<file path="config.mk">
export PLATFORM = ihp-sg13g2
export DESIGN_NAME = pid_pwm_driver
export DESIGN_NICKNAME = d
export VERILOG_FILES = /design/src/rtl/pid_pwm_driver.sv
export SDC_FILE = /design/constraint.sdc
export NUM_CORES = 1
export LEC_CHECK = 0
export ABC_AREA = 1
export BUFFER_PORTS_ARGS = -buffer_cell sg13g2_buf_2
export CAP_MARGIN = 20
export CORE_ASPECT_RATIO = 1.2
export CORE_MARGIN = 20
export CORE_UTILIZATION = 35
export DETAILED_ROUTE_END_ITERATION = 12
export PLACE_DENSITY_LB_ADDON = 0.05
export SLEW_MARGIN = 40
export SYNTH_ARGS = -nofsm -noshare
export SYNTH_HDL_FRONTEND = slang
export SYNTH_SLANG_ARGS = --single-unit
export TNS_END_PERCENT = 30
</file>
<file path="constraint.sdc">
create_clock -name clk -period 2.56 [get_ports clk]
set_clock_uncertainty 0.1 [all_clocks]
set_input_delay 0.128 -clock clk [delete_from_list [all_inputs] [get_ports clk]]
set_output_delay 0.128 -clock clk [all_outputs]
set_load 0.02 [all_outputs]
</file>
<file path="src/rtl/pid_pwm_driver.sv">
// Paces pid iterations, accumulates corrections into a saturating signed command and
// drives sign/magnitude PWM. Define DIR_DEADTIME_EN to blank PWM for one period on direction change.
module pid_pwm_driver #(
  parameter int D_WIDTH    = 16,
  parameter int PWM_BITS   = 10,
  parameter int PERIOD_DIV = 4
) (
  input  logic                      clk,
  input  logic                      rst,
  input  logic                      enable,
  input  logic signed [D_WIDTH-1:0] pid_out,
  input  logic                      pid_out_valid,
  output logic                      iterate_enable,
  output logic signed [D_WIDTH-1:0] command,
  output logic                      pwm,
  output logic                      dir,
  output logic                      fault
);

  localparam int DIV_W = (PERIOD_DIV > 1) ? $clog2(PERIOD_DIV) : 1;
  localparam logic [PWM_BITS-1:0] PWM_MAX = '1;
  localparam logic [DIV_W-1:0] DIV_LAST = DIV_W'(PERIOD_DIV - 1);
  localparam logic signed [D_WIDTH:0] SAT_HI = (D_WIDTH+1)'((2 ** (D_WIDTH-1)) - 1);
  localparam logic signed [D_WIDTH:0] SAT_LO = -SAT_HI;

  typedef enum logic [1:0] {
    ST_IDLE = 2'd0,
    ST_REQ  = 2'd1,
    ST_WAIT = 2'd2
  } state_t;

  state_t                     state_q;
  logic                       iterate_q;
  logic [PWM_BITS-1:0]        toCnt_q;
  logic signed [D_WIDTH-1:0]  command_q;
  logic                       fault_q;

  logic [PWM_BITS-1:0]        pwmCnt_q, pwmCnt_d;
  logic [DIV_W-1:0]           divCnt_q, divCnt_d;
  logic                       boundary;
  logic                       lastDiv;

  logic signed [D_WIDTH:0]    sumExt;
  logic signed [D_WIDTH-1:0]  satCmd;

  logic [D_WIDTH-1:0]         absCmd;
  logic [PWM_BITS-1:0]        dutyTarget;
  logic [PWM_BITS-1:0]        duty_q;
  logic                       dir_q;
  logic                       pwm_q;
  logic                       blank;
  logic                       unusedAbs;

  // The wrap cycle of the PWM counter is the period boundary; everything paces off it.
  always_comb begin
    boundary = enable && (pwmCnt_q == PWM_MAX);
    lastDiv  = (divCnt_q == DIV_LAST);
    pwmCnt_d = enable ? pwmCnt_q + 1'b1 : '0;
    divCnt_d = divCnt_q;
    if (!enable) begin
      divCnt_d = '0;
    end else if (boundary) begin
      divCnt_d = lastDiv ? '0 : divCnt_q + 1'b1;
    end
  end

  always_ff @(posedge clk) begin
    if (rst) begin
      pwmCnt_q <= '0;
      divCnt_q <= '0;
    end else begin
      pwmCnt_q <= pwmCnt_d;
      divCnt_q <= divCnt_d;
    end
  end

  // One extra bit of headroom, then clamp symmetrically so the most-negative code never appears.
  always_comb begin
    sumExt = {command_q[D_WIDTH-1], command_q} + {pid_out[D_WIDTH-1], pid_out};
    if (sumExt > SAT_HI) begin
      satCmd = SAT_HI[D_WIDTH-1:0];
    end else if (sumExt < SAT_LO) begin
      satCmd = SAT_LO[D_WIDTH-1:0];
    end else begin
      satCmd = sumExt[D_WIDTH-1:0];
    end
  end

  always_ff @(posedge clk) begin
    if (rst) begin
      state_q   <= ST_IDLE;
      iterate_q <= 1'b0;
      toCnt_q   <= '0;
      command_q <= '0;
      fault_q   <= 1'b0;
    end else if (!enable) begin
      state_q   <= ST_IDLE;
      iterate_q <= 1'b0;
      toCnt_q   <= '0;
    end else begin
      iterate_q <= 1'b0;
      case (state_q)
        ST_IDLE: begin
          if (boundary && lastDiv) begin
            state_q   <= ST_REQ;
            iterate_q <= 1'b1;
          end
        end
        ST_REQ: begin
          state_q <= ST_WAIT;
          toCnt_q <= '0;
        end
        ST_WAIT: begin
          if (pid_out_valid) begin
            command_q <= satCmd;
            state_q   <= ST_IDLE;
          end else if (toCnt_q == PWM_MAX) begin
            fault_q <= 1'b1;
            state_q <= ST_IDLE;
          end else begin
            toCnt_q <= toCnt_q + 1'b1;
          end
        end
        default: state_q <= ST_IDLE;
      endcase
    end
  end

  always_comb begin
    absCmd = command_q[D_WIDTH-1] ? D_WIDTH'(-command_q) : command_q;
  end

  // Magnitude bit just below the sign down to PWM_BITS bits: full-scale maps to 2^PWM_BITS-1.
  assign dutyTarget = absCmd[D_WIDTH-2 -: PWM_BITS];
  assign unusedAbs  = ^absCmd;

`ifdef DIR_DEADTIME_EN
  logic blank_q;

  // A sign change at a boundary blanks the following period; another flip re-arms it.
  always_ff @(posedge clk) begin
    if (rst) begin
      blank_q <= 1'b0;
    end else if (boundary) begin
      blank_q <= (command_q[D_WIDTH-1] != dir_q);
    end
  end

  assign blank = blank_q;
`else
  assign blank = 1'b0;
`endif

  always_ff @(posedge clk) begin
    if (rst) begin
      duty_q <= '0;
      dir_q  <= 1'b0;
      pwm_q  <= 1'b0;
    end else begin
      if (boundary) begin
        duty_q <= dutyTarget;
        dir_q  <= command_q[D_WIDTH-1];
      end
      pwm_q <= enable && !blank && (pwmCnt_q < duty_q);
    end
  end

  assign iterate_enable = iterate_q;
  assign command        = command_q;
  assign pwm            = pwm_q;
  assign dir            = dir_q;
  assign fault          = fault_q;

endmodule

</file>
==> run summary, run 1 <==
Clock transition at path regs: 30 ps
# setup viols final: 0
Worst hold path class: in2reg
Final Max Slew Viols: 0
Antenna violations before repair: 0
Top cell by count, worst path: nand2_2
Synthesis Warnings: 1
CTS Buf Count: 9
Die Span Y: 187 µm
Via density per instance: 5.03
P_leak: 659 nW
Total grt overflow: 0
Flops & latches, synth: 54
Cell Area, Placed: 0.00698 mm²
Setup Total Neg Slack: 0 ps
Ant diodes: 0
H-Tree Depth: 3
Yosys cell types: 30
WP data required: 2520 ps
Util after Layout: 41.3%
Area of the core: 0.0175 mm²
Metal3 Use GR: 7.75%
Cell area after layout: 0.00723 mm²
Slowest cell delay on critical path: 240 ps
CTS tree: built
# rows: 38
Largest net degree at the start of global routing: 9
Drt wl/cell: 19.7 µm
Crit path max-delay family: simple AND/OR/NAND/NOR gates
Fin crit share: 90.1%
Power Density: 234 mW/mm²
Crit-path max FO: 8
First-pass GRT wire length: 18.5 mm
IO Count: 40
Crit Path Category: reg2reg
Syn avg cell area: 13.5 µm²
GRT Metal2 Usage: 15.0%
Startpoint types: register
Design Power: 1.69 mW
FILL cells: 1174
Area grow syn2layout: 14.8%
Gr usage total: 5.45%
CTS Root Cell: buf_8
Hold Vio Cnt, Final: 0
Crit path cell chain: nand2_2, o21ai_1, nand2_2, nand3_1, nand3_1, nand2b_2, nand2_1, nand2_2, nand2_2, nand2_2, nand2_2, nand2_2, nand3_1, nand2_1, nand3_1, nand2_2, xor2_1, nand2_2, nand2_2, buf_4, nand2_1, a21oi_2
WL final: 11.3 mm
Post-synthesis sequential area ratio: 42.0%
Num tapcells: 0
GPL Wtd Cong: 0.500
Die Area: 0.0304 mm²
CTS sink count: 54
CP Buf/Inv Count: 1
Nets@finish: 593
RSZ-0062 raised after global routing: no
Tmin final: 2310 ps
Initial core utilization: 36.0%
Pins over their fanout limit: 0
Max-slew headroom: 85.5%
Initial detailed-routing violation count: 113
VDD IR-drop max: 4300 µV
DP HPWL: 9.24 mm
PortBufs: 39
CP arrival: 2270 ps
Bufs on Longest Clock Path: 2
Synth Instances: 466
Max Cap Viol: 0
Die width: 162 µm
Pre-antenna DRT Iters: 4
Share of cells above drive strength 1: 17.5%
Netlist Area Pre-Place: 0.00630 mm²
GRT Max-Usage Layer: Metal2
DR vias: 2880
PnR worst setup slack: 255 ps
Worst Tran Pin Value: 362 ps
FMAX: 434 MHz
Vias in the first global route: 3001
Clock latency at the later pin of the worst-skew pair: 180 ps
Grt Metal4 use: 0%
Slowest CP cell: dfrbpq_1
# DRC: 0
Post-route ant nets: 0
Run status: completed
Worst Setup End Kind: register
Dpl ws: 185 ps
==> metal layers <==
metal	up-vias	wire [µm]
Metal1	1688	-
Metal2	1174	6780
Metal3	18	4410
Metal4	0	116
Metal5	-	0
==> placed cells by master (no fill, tap or decap), types with 10 or more instances in the layout <==
cell type,netlist,final
nand2_1,67,67
inv_1,65,67
tiehi,1,54
dfrbpq_1,54,53
nor2_1,49,49
o21ai_1,43,43
buf_2,2,40
a21oi_1,38,38
nand2_2,28,28
nor3_1,23,23
xnor2_1,15,15
buf_1,7,15
xor2_1,14,14
nand3_1,10,10
a21oi_2,10,10
==> cell type report <==
cell class                 instances  area (µm²)  share of cell area [%]
tie                               54         392                    5.42
sequential                        54        2650                    36.6
clock inverter                     2        10.9                   0.150
clock buffer                       9         212                    2.93
inverter                          68         386                    5.34
multi-input combinational        329        3080                    42.6
timing repair buffer              57         503                    6.95
==> state kept, by name, indices dropped and copies added (netlist names) <==
register / flops
toCnt_q: 10
iterate_enable: 1
dir: 1
duty_q: 10
pwm: 1
divCnt_q: 2
fault: 1
state_q: 2
pwmCnt_q: 10
command: 16
==> worst register-to-register path: cells and delay by family, from the launching register on <==
family / cells / stage delay [ps]
AND/OR/NAND/NOR: 18 / 1280
XOR/XNOR: 1 / 180
buffers and inverters: 1 / 160
AO/OA/AOI/OAI: 2 / 210
flip-flops: 1 / 240
==> power by group <==
part | total, mW | internal [mW] | switching, mW
registers | 1.14 | 1.14 | 0.000804
logic | 0.0747 | 0.0256 | 0.0490
clock network | 0.475 | 0.261 | 0.213
==> Yosys cell counts (all sizes together) <==
cell	n	area share (%)
o21ai	43	6.2
nand2b	8	1.2
xor2	14	3.2
dfrbpq	54	42
a22oi	3	0.52
a221oi	2	0.46
nor4	4	0.69
buf	14	2.8
nand4	1	0.17
inv	68	6.1
and2	1	0.14
nand3	10	1.4
a21oi	48	7.8
nor2b	7	1.1
nor3	23	3.3
tiehi	1	0.12
xnor2	15	3.5
nand2	95	13
nor2	54	6.5
or2	1	0.17
==> cell families (layout without fill, tap and decap cells) <==
family                    Yosys count  count (layout)  share of synthesized area (%)
xor gates and xnor gates           29              29                           6.68
other                               1              54                          0.115
and+or+nand+nor                   204             204                           27.3
AOI/OAI and AO/OA                  96              96                           14.9
DFF                                54              54                           42.0
buffers and inverters              82             136                           8.96
==> path summary, 6_finish.rpt <==
check | cells past startpoint | start | slack [ps] | endpoint
hold / removal | 3 | enable | 50 | fault
hold reg to reg | 2 | toCnt_q[7] | 180 | toCnt_q[7]
setup / recovery | 22 | command[0] | 250 | command[10]
setup reg to reg | 22 | command[0] | 250 | command[10]
==> metrics by stage <==
stage | cells | hold slack [ps]
3_5_place_dp | 560 | 176
6_report | 573 | 50.8
2_1_floorplan | 519 | 80.7
3_3_place_gp | 560 | 169
4_1_cts | 572 | 38.9
5_1_grt | 573 | 50.5
==> timing repair <==
item | CTS | global route
hold buffers | 1 | 0
resized for setup | 0 | 2
hold endpoints to repair | 1 | 0
setup buffers | 0 | 1
setup endpoints to repair | 0 | 8
(Power assumes the default switching activity.)
==> run 2, diff against run 1 <==
--- a/config.mk
+++ b/config.mk
@@ -5,7 +5,7 @@
 export SDC_FILE = /design/constraint.sdc
 export NUM_CORES = 1
 export LEC_CHECK = 0
-export ABC_AREA = 1
+export ABC_AREA = 0
 export BUFFER_PORTS_ARGS = -buffer_cell sg13g2_buf_2
 export CAP_MARGIN = 20
 export CORE_ASPECT_RATIO = 1.2
==> constraint.sdc (replaced) <==
create_clock -name clk -period 2.56 [get_ports clk]
set_clock_uncertainty 0.1 [all_clocks]
set_input_delay 0.256 -clock clk [delete_from_list [all_inputs] [get_ports clk]]
set_output_delay 0.256 -clock clk [all_outputs]
set_load 0.02 [all_outputs]
==> run 2 against run 1 <==
Clock power shrank 1%; largest cell class unchanged; routed wire length grew 32%; combinational power grew 16%; critical endpoint is now command[0].
==> run summary, run 2 <==
Die width: 174 µm
Commonest cells after routing, fill and taps aside: nor2_1 (86), dfrbpq_1 (54), tiehi (54), o21ai_1 (53), nand2_1 (49)
Synth cell count leaders: nor2_1 (86), dfrbpq_1 (54), o21ai_1 (53), nand2_1 (49), xnor2_1 (28)
Num tapcells: 0
Clock latency at the later pin of the worst-skew pair: 180 ps
Util after Layout: 39.9%
Run status: completed
Drt wl/cell: 22.9 µm
CTS tree: built
Post-synthesis simple-gate area fraction: 29.1%
Final Max Slew Viols: 0
Startpoint types: register
# DRC: 0
Tmin final: 2340 ps
Dpl cells: 634
DR vias: 3781
Synth top area share: 35.2%
# rows: 41
CTS Buf Count: 9
Worst Setup End Kind: register
IO Count: 40
Syn avg cell area: 13.9 µm²
Post-synthesis mux area share: 0.241%
H-Tree Depth: 3
Crit-path max FO: 5
Initial core utilization: 36.4%
RSZ-0062 raised after global routing: no
WP data required: 2500 ps
Pre-antenna DRT Iters: 4
Worst hold path class: in2reg
Bufs on Longest Clock Path: 2
Flops & latches, synth: 54
CP arrival: 2280 ps
Antenna violations before repair: 0
Crit Path Category: reg2reg
Largest family of logic cells by synthesized area: simple AND/OR/NAND/NOR gates
Gr usage total: 6.00%
Nets@finish: 670
Ant diodes: 0
Vias in the first global route: 3752
P_leak: 789 nW
Area of the core: 0.0207 mm²
Fin crit share: 91.4%
Metal4 wire len: 226 µm
Post-route ant nets: 0
Count leader, synth: nor2_1
FF-to-FF path depth: 12
DP HPWL: 12.2 mm
Max Cap Viol: 0
Initial detailed-routing violation count: 179
Post-synth top flop: dfrbpq_1
Clock transition at path regs: 30 ps
Share of cells above drive strength 1: 10.3%
CP endpoint: command[0]
Compound-Gate Fraction of Synth Area: 17.4%
FF-to-FF Start: command[6]
CP startpoint: command[6]
Cts hold-fix bufs: 0
Die Area: 0.0349 mm²
FILL cells: 1398
Register Area: 0.00265 mm²
Cells taking the most area after synthesis: dfrbpq_1 (35%), nor2_1 (8.3%), o21ai_1 (6.4%)
Yosys cell types: 36
Reg-to-Reg End: command[0]
Power Density: 206 mW/mm²
Final std cells w/o fill: 650
Via density per instance: 5.82
WL final: 14.9 mm
WL Metal3: 6.10 mm
Netlist Area Pre-Place: 0.00753 mm²
Area grow syn2layout: 9.55%
FMAX: 427 MHz
R2R setup slack: 220 ps
Largest area contributor in the netlist: dfrbpq_1
VDD IR-drop max: 2500 µV
Pins over their fanout limit: 0
Max reg flops: 16
First-pass GRT wire length: 23.8 mm
CTS Root Cell: buf_8
Max-slew headroom: 88.1%
Commonest non-fill, non-tap cell in the layout: nor2_1
Synthesis Warnings: 1
Die Span Y: 201 µm
Total grt overflow: 0
GPL Wtd Cong: 0.508
XOR/XNOR Fraction of Synth Area: 8.29%
Largest net degree at the start of global routing: 9
Hold Vio Cnt, Final: 0
Multi-input logic area: 0.00415 mm²
Worst Tran Pin Value: 299 ps
Post-synthesis sequential area ratio: 35.2%
PortBufs: 39
Synth Instances: 543
# setup viols final: 0
Metal2 wire length: 8.58 mm
CTS sink count: 54
==> run 2: changes by cell type in the layout (fill, tap and decap cells not counted), moves of 16 or more <==
| cell | before | now |
|---|---|---|
| a21o_1 | 0 | 16 |
| buf_1 | 15 | 44 |
| inv_1 | 67 | 25 |
| nand2_1 | 67 | 49 |
| nand2_2 | 28 | 0 |
| nor2_1 | 49 | 86 |
==> run 2: how the worst min path moves through the flow <==
| stage | startpoint | slack [ps] | cells after the start | to |
|---|---|---|---|---|
| global placement | fault | 180 | 2 | fault |
| global route | rst | 150 | 2 | command[15] |
| CTS | rst | 140 | 2 | command[0] |
| finish | rst | 150 | 2 | command[0] |
| floorplan | toCnt_q[8] | 170 | 2 | toCnt_q[8] |
| detailed placement | fault | 180 | 2 | fault |
==> run 2: layout make-up <==
type                            count  area share [%]
Multi-Input combinational cell    421            50.3
Sequential cell                    54            32.1
Timing Repair Buffer               87            8.60
Tie cell                           54            4.75
Clock buffer                        9            2.57
Inverter                           23            1.52
Clock inverter                      2           0.132
==> run 2: report_power, final <==
part	switching [mW]	internal [mW]	total, mW
combinational	0.0567	0.0297	0.0864
sequential	0.00118	1.14	1.14
clock	0.206	0.261	0.468
==> run 2: metal layers <==
metal / GRT usage [%] / vias to the layer above / share of wire [%]
Metal2: 16.2 / 1692 / 58
Metal3: 8.72 / 47 / 41
Metal5: 0 / - / 0
Metal1: - / 2042 / -
Metal4: 0 / 0 / 1.5
==> run 2: cell families after synthesis <==
logic type	count (synthesis)
simple gates	252
compound gates	125
buf+inv	67
flops	54
xor+xnor	43
mux	1
other cells	1
==> run 2: worst max-delay path, cell delays in order (launching register included) <==
cell and delay (ps):
dfrbpq_1 260, xnor2_1 140, or2_1 130, o21ai_1 180
a21o_1 220, xnor2_1 170, nand3_1 130, or4_1 230
nor4_1 170, a221oi_1 100, buf_1 120, a21o_1 110
a221oi_1 140
==> run 2: timing repair <==
item,4_1_cts,5_1_grt
setup endpoints to repair,0,12
setup buffers,0,5
gates resized for setup,0,3
==> run 2: per-stage QoR <==
step	worst slack [ps]	hold WS [ps]	area [µm²]	power, mW	setup TNS, ps
after global routing	11.3	147	8240	1.75	0
after CTS	92.9	144	8190	1.71	0
final	219	149	8240	1.70	0
after floorplan	362	171	7910	1.22	0
after detailed placement	-21.6	184	7970	1.24	-76.2
after global placement	83.9	181	7970	1.24	0
==> run 3, diff against run 2 <==
--- a/config.mk
+++ b/config.mk
@@ -12,6 +12,7 @@
 export CORE_MARGIN = 20
 export CORE_UTILIZATION = 35
 export DETAILED_ROUTE_END_ITERATION = 12
+export GPL_TIMING_DRIVEN = 0
 export PLACE_DENSITY_LB_ADDON = 0.05
 export SLEW_MARGIN = 40
 export SYNTH_ARGS = -nofsm -noshare
==> run 3 against run 2 <==
Register-to-register slack worse by 100 ps; final area is 6.1% higher; routed wire length is 5.0% higher; non-clock buffer count is 23 higher; combinational power is 11% higher.
==> run summary, run 3 (same netlist as run 2, synthesis figures left out) <==
Run status: completed
Total grt overflow: 0
Initial core utilization: 36.4%
# DRC: 0
FF-to-FF Start: command[1]
Drt wl/cell: 23.2 µm
Crit Path Category: reg2reg
Reg-to-Reg End: command[0]
Pre-antenna DRT Iters: 4
PnR worst setup slack: 118 ps
CTS Root Cell: buf_8
IO Count: 40
Nets@finish: 693
P_leak: 769 nW
Gr usage total: 6.12%
Multi-input logic area: 0.00417 mm²
Area of the core: 0.0207 mm²
CTS sink count: 54
DP HPWL: 12.6 mm
Worst hold path class: in2reg
GPL Wtd Cong: 0.517
Worst Tran Pin Value: 321 ps
R2R setup slack: 120 ps
Antenna violations before repair: 0
First-pass GRT wire length: 24.2 mm
WP data required: 2500 ps
FMAX: 410 MHz
Commonest non-fill, non-tap cell in the layout: nor2_1
Ant diodes: 0
Clock transition at path regs: 30 ps
DR vias: 3867
Area grow syn2layout: 16.2%
WL final: 15.6 mm
VDD IR-drop max: 4010 µV
Max Cap Viol: 0
Num tapcells: 0
Hold EP: fault
Hold path startpoint: rst
Clock latency at the later pin of the worst-skew pair: 180 ps
Crit-path max FO: 8
Design Power: 1.71 mW
Post-route ant nets: 0
# rows: 41
Die Area: 0.0349 mm²
PortBufs: 33
Via density per instance: 5.75
CP arrival: 2380 ps
Dpl ws: -274 ps
CTS Buf Count: 9
Pins over their fanout limit: 0
Die Span Y: 201 µm
Fin crit share: 95.4%
Worst Setup End Kind: register
Hold Vio Cnt, Final: 0
Max-slew headroom: 87.2%
# setup viols final: 0
Fin Hold WS: 150 ps
FF-to-FF path depth: 16
Cts hold-fix bufs: 0
Startpoint types: register
Share of cells above drive strength 1: 13.7%
Final Max Slew Viols: 0
Tmin final: 2440 ps
Commonest cells after routing, fill and taps aside: nor2_1 (85), dfrbpq_1 (54), tiehi (54), o21ai_1 (53), nand2_1 (49)
FILL cells: 1363
Initial detailed-routing violation count: 198
Die width: 174 µm
Vias in the first global route: 3675
H-Tree Depth: 3
CTS tree: built
Worst hold stages: 2
Bufs on Longest Clock Path: 2
Max reg flops: 16
Power Density: 196 mW/mm²
Register Area: 0.00265 mm²
Largest net degree at the start of global routing: 9
[run 3: changes by cell type in the layout (fill, tap and decap cells not counted), sizes merged]
cell | before | now
buf | 96 | 118
dlygate4sd2 | 0 | 1
[run 3: how the worst max path moves through the flow]
stage          startpoint         end  slack, ps
6_report       command[1]  command[0]        120
5_1_grt        command[8]  command[1]        -30
3_5_place_dp   pid_out[0]  command[4]       -270
2_1_floorplan  pid_out[1]  command[7]        360
3_3_place_gp   pid_out[0]  command[6]         30
4_1_cts        command[1]  command[4]         30
[run 3: critical path, cell delays in order (launching register included)]
cell,delay (ps)
dfrbpq_1,190
buf_8,90
a22oi_1,140
o21ai_1,100
buf_4,100
a221oi_1,130
buf_2,130
a21o_1,110
a22oi_1,110
or3_1,170
or4_1,250
nor3_1,130
a221oi_1,120
buf_1,100
buf_1,90
a21o_1,110
a221oi_1,130
[run 3: area by class of cell]
| type | instances | area share, % |
|---|---|---|
| inverter | 23 | 1.43 |
| clock inverter | 2 | 0.125 |
| buffer | 44 | 6.99 |
| sequential | 54 | 30.3 |
| clock buffer | 9 | 2.43 |
| timing repair buffer | 66 | 6.54 |
| multi-input combinational | 421 | 47.7 |
| tie | 54 | 4.48 |
[run 3: power by group]
group	internal, mW	switching, mW	total, mW
registers	1.14	0.00118	1.14
logic	0.0370	0.0590	0.0961
clock network	0.261	0.212	0.474
[run 3: what timing repair did]
item,in CTS,in global routing
setup buffers,3,11
resized for setup,8,7
pin swaps,3,11
cloned,0,0
hold endpoints to repair,0,0
endpoints found under the setup margin,10,11
[run 3: per-layer routing]
| layer | up-vias | global-route usage, % | routed length [µm] |
|---|---|---|---|
| Metal5 | - | 0 | 0 |
| Metal4 | 0 | 0 | 468 |
| Metal3 | 78 | 8.33 | 6000 |
| Metal2 | 1700 | 17.4 | 9170 |
| Metal1 | 2089 | - | - |
[run 3: stage by stage]
stage                     std cells  setup TNS (ps)  util [%]  area (µm²)
after floorplan                 596               0         -        7910
after global placement          629               0      39.7        8210
after detailed placement        648           -2240      40.4        8350
after CTS                       662               0      41.7        8620
after global routing            673           -51.0      42.3        8740
final                           673               0      42.3        8740
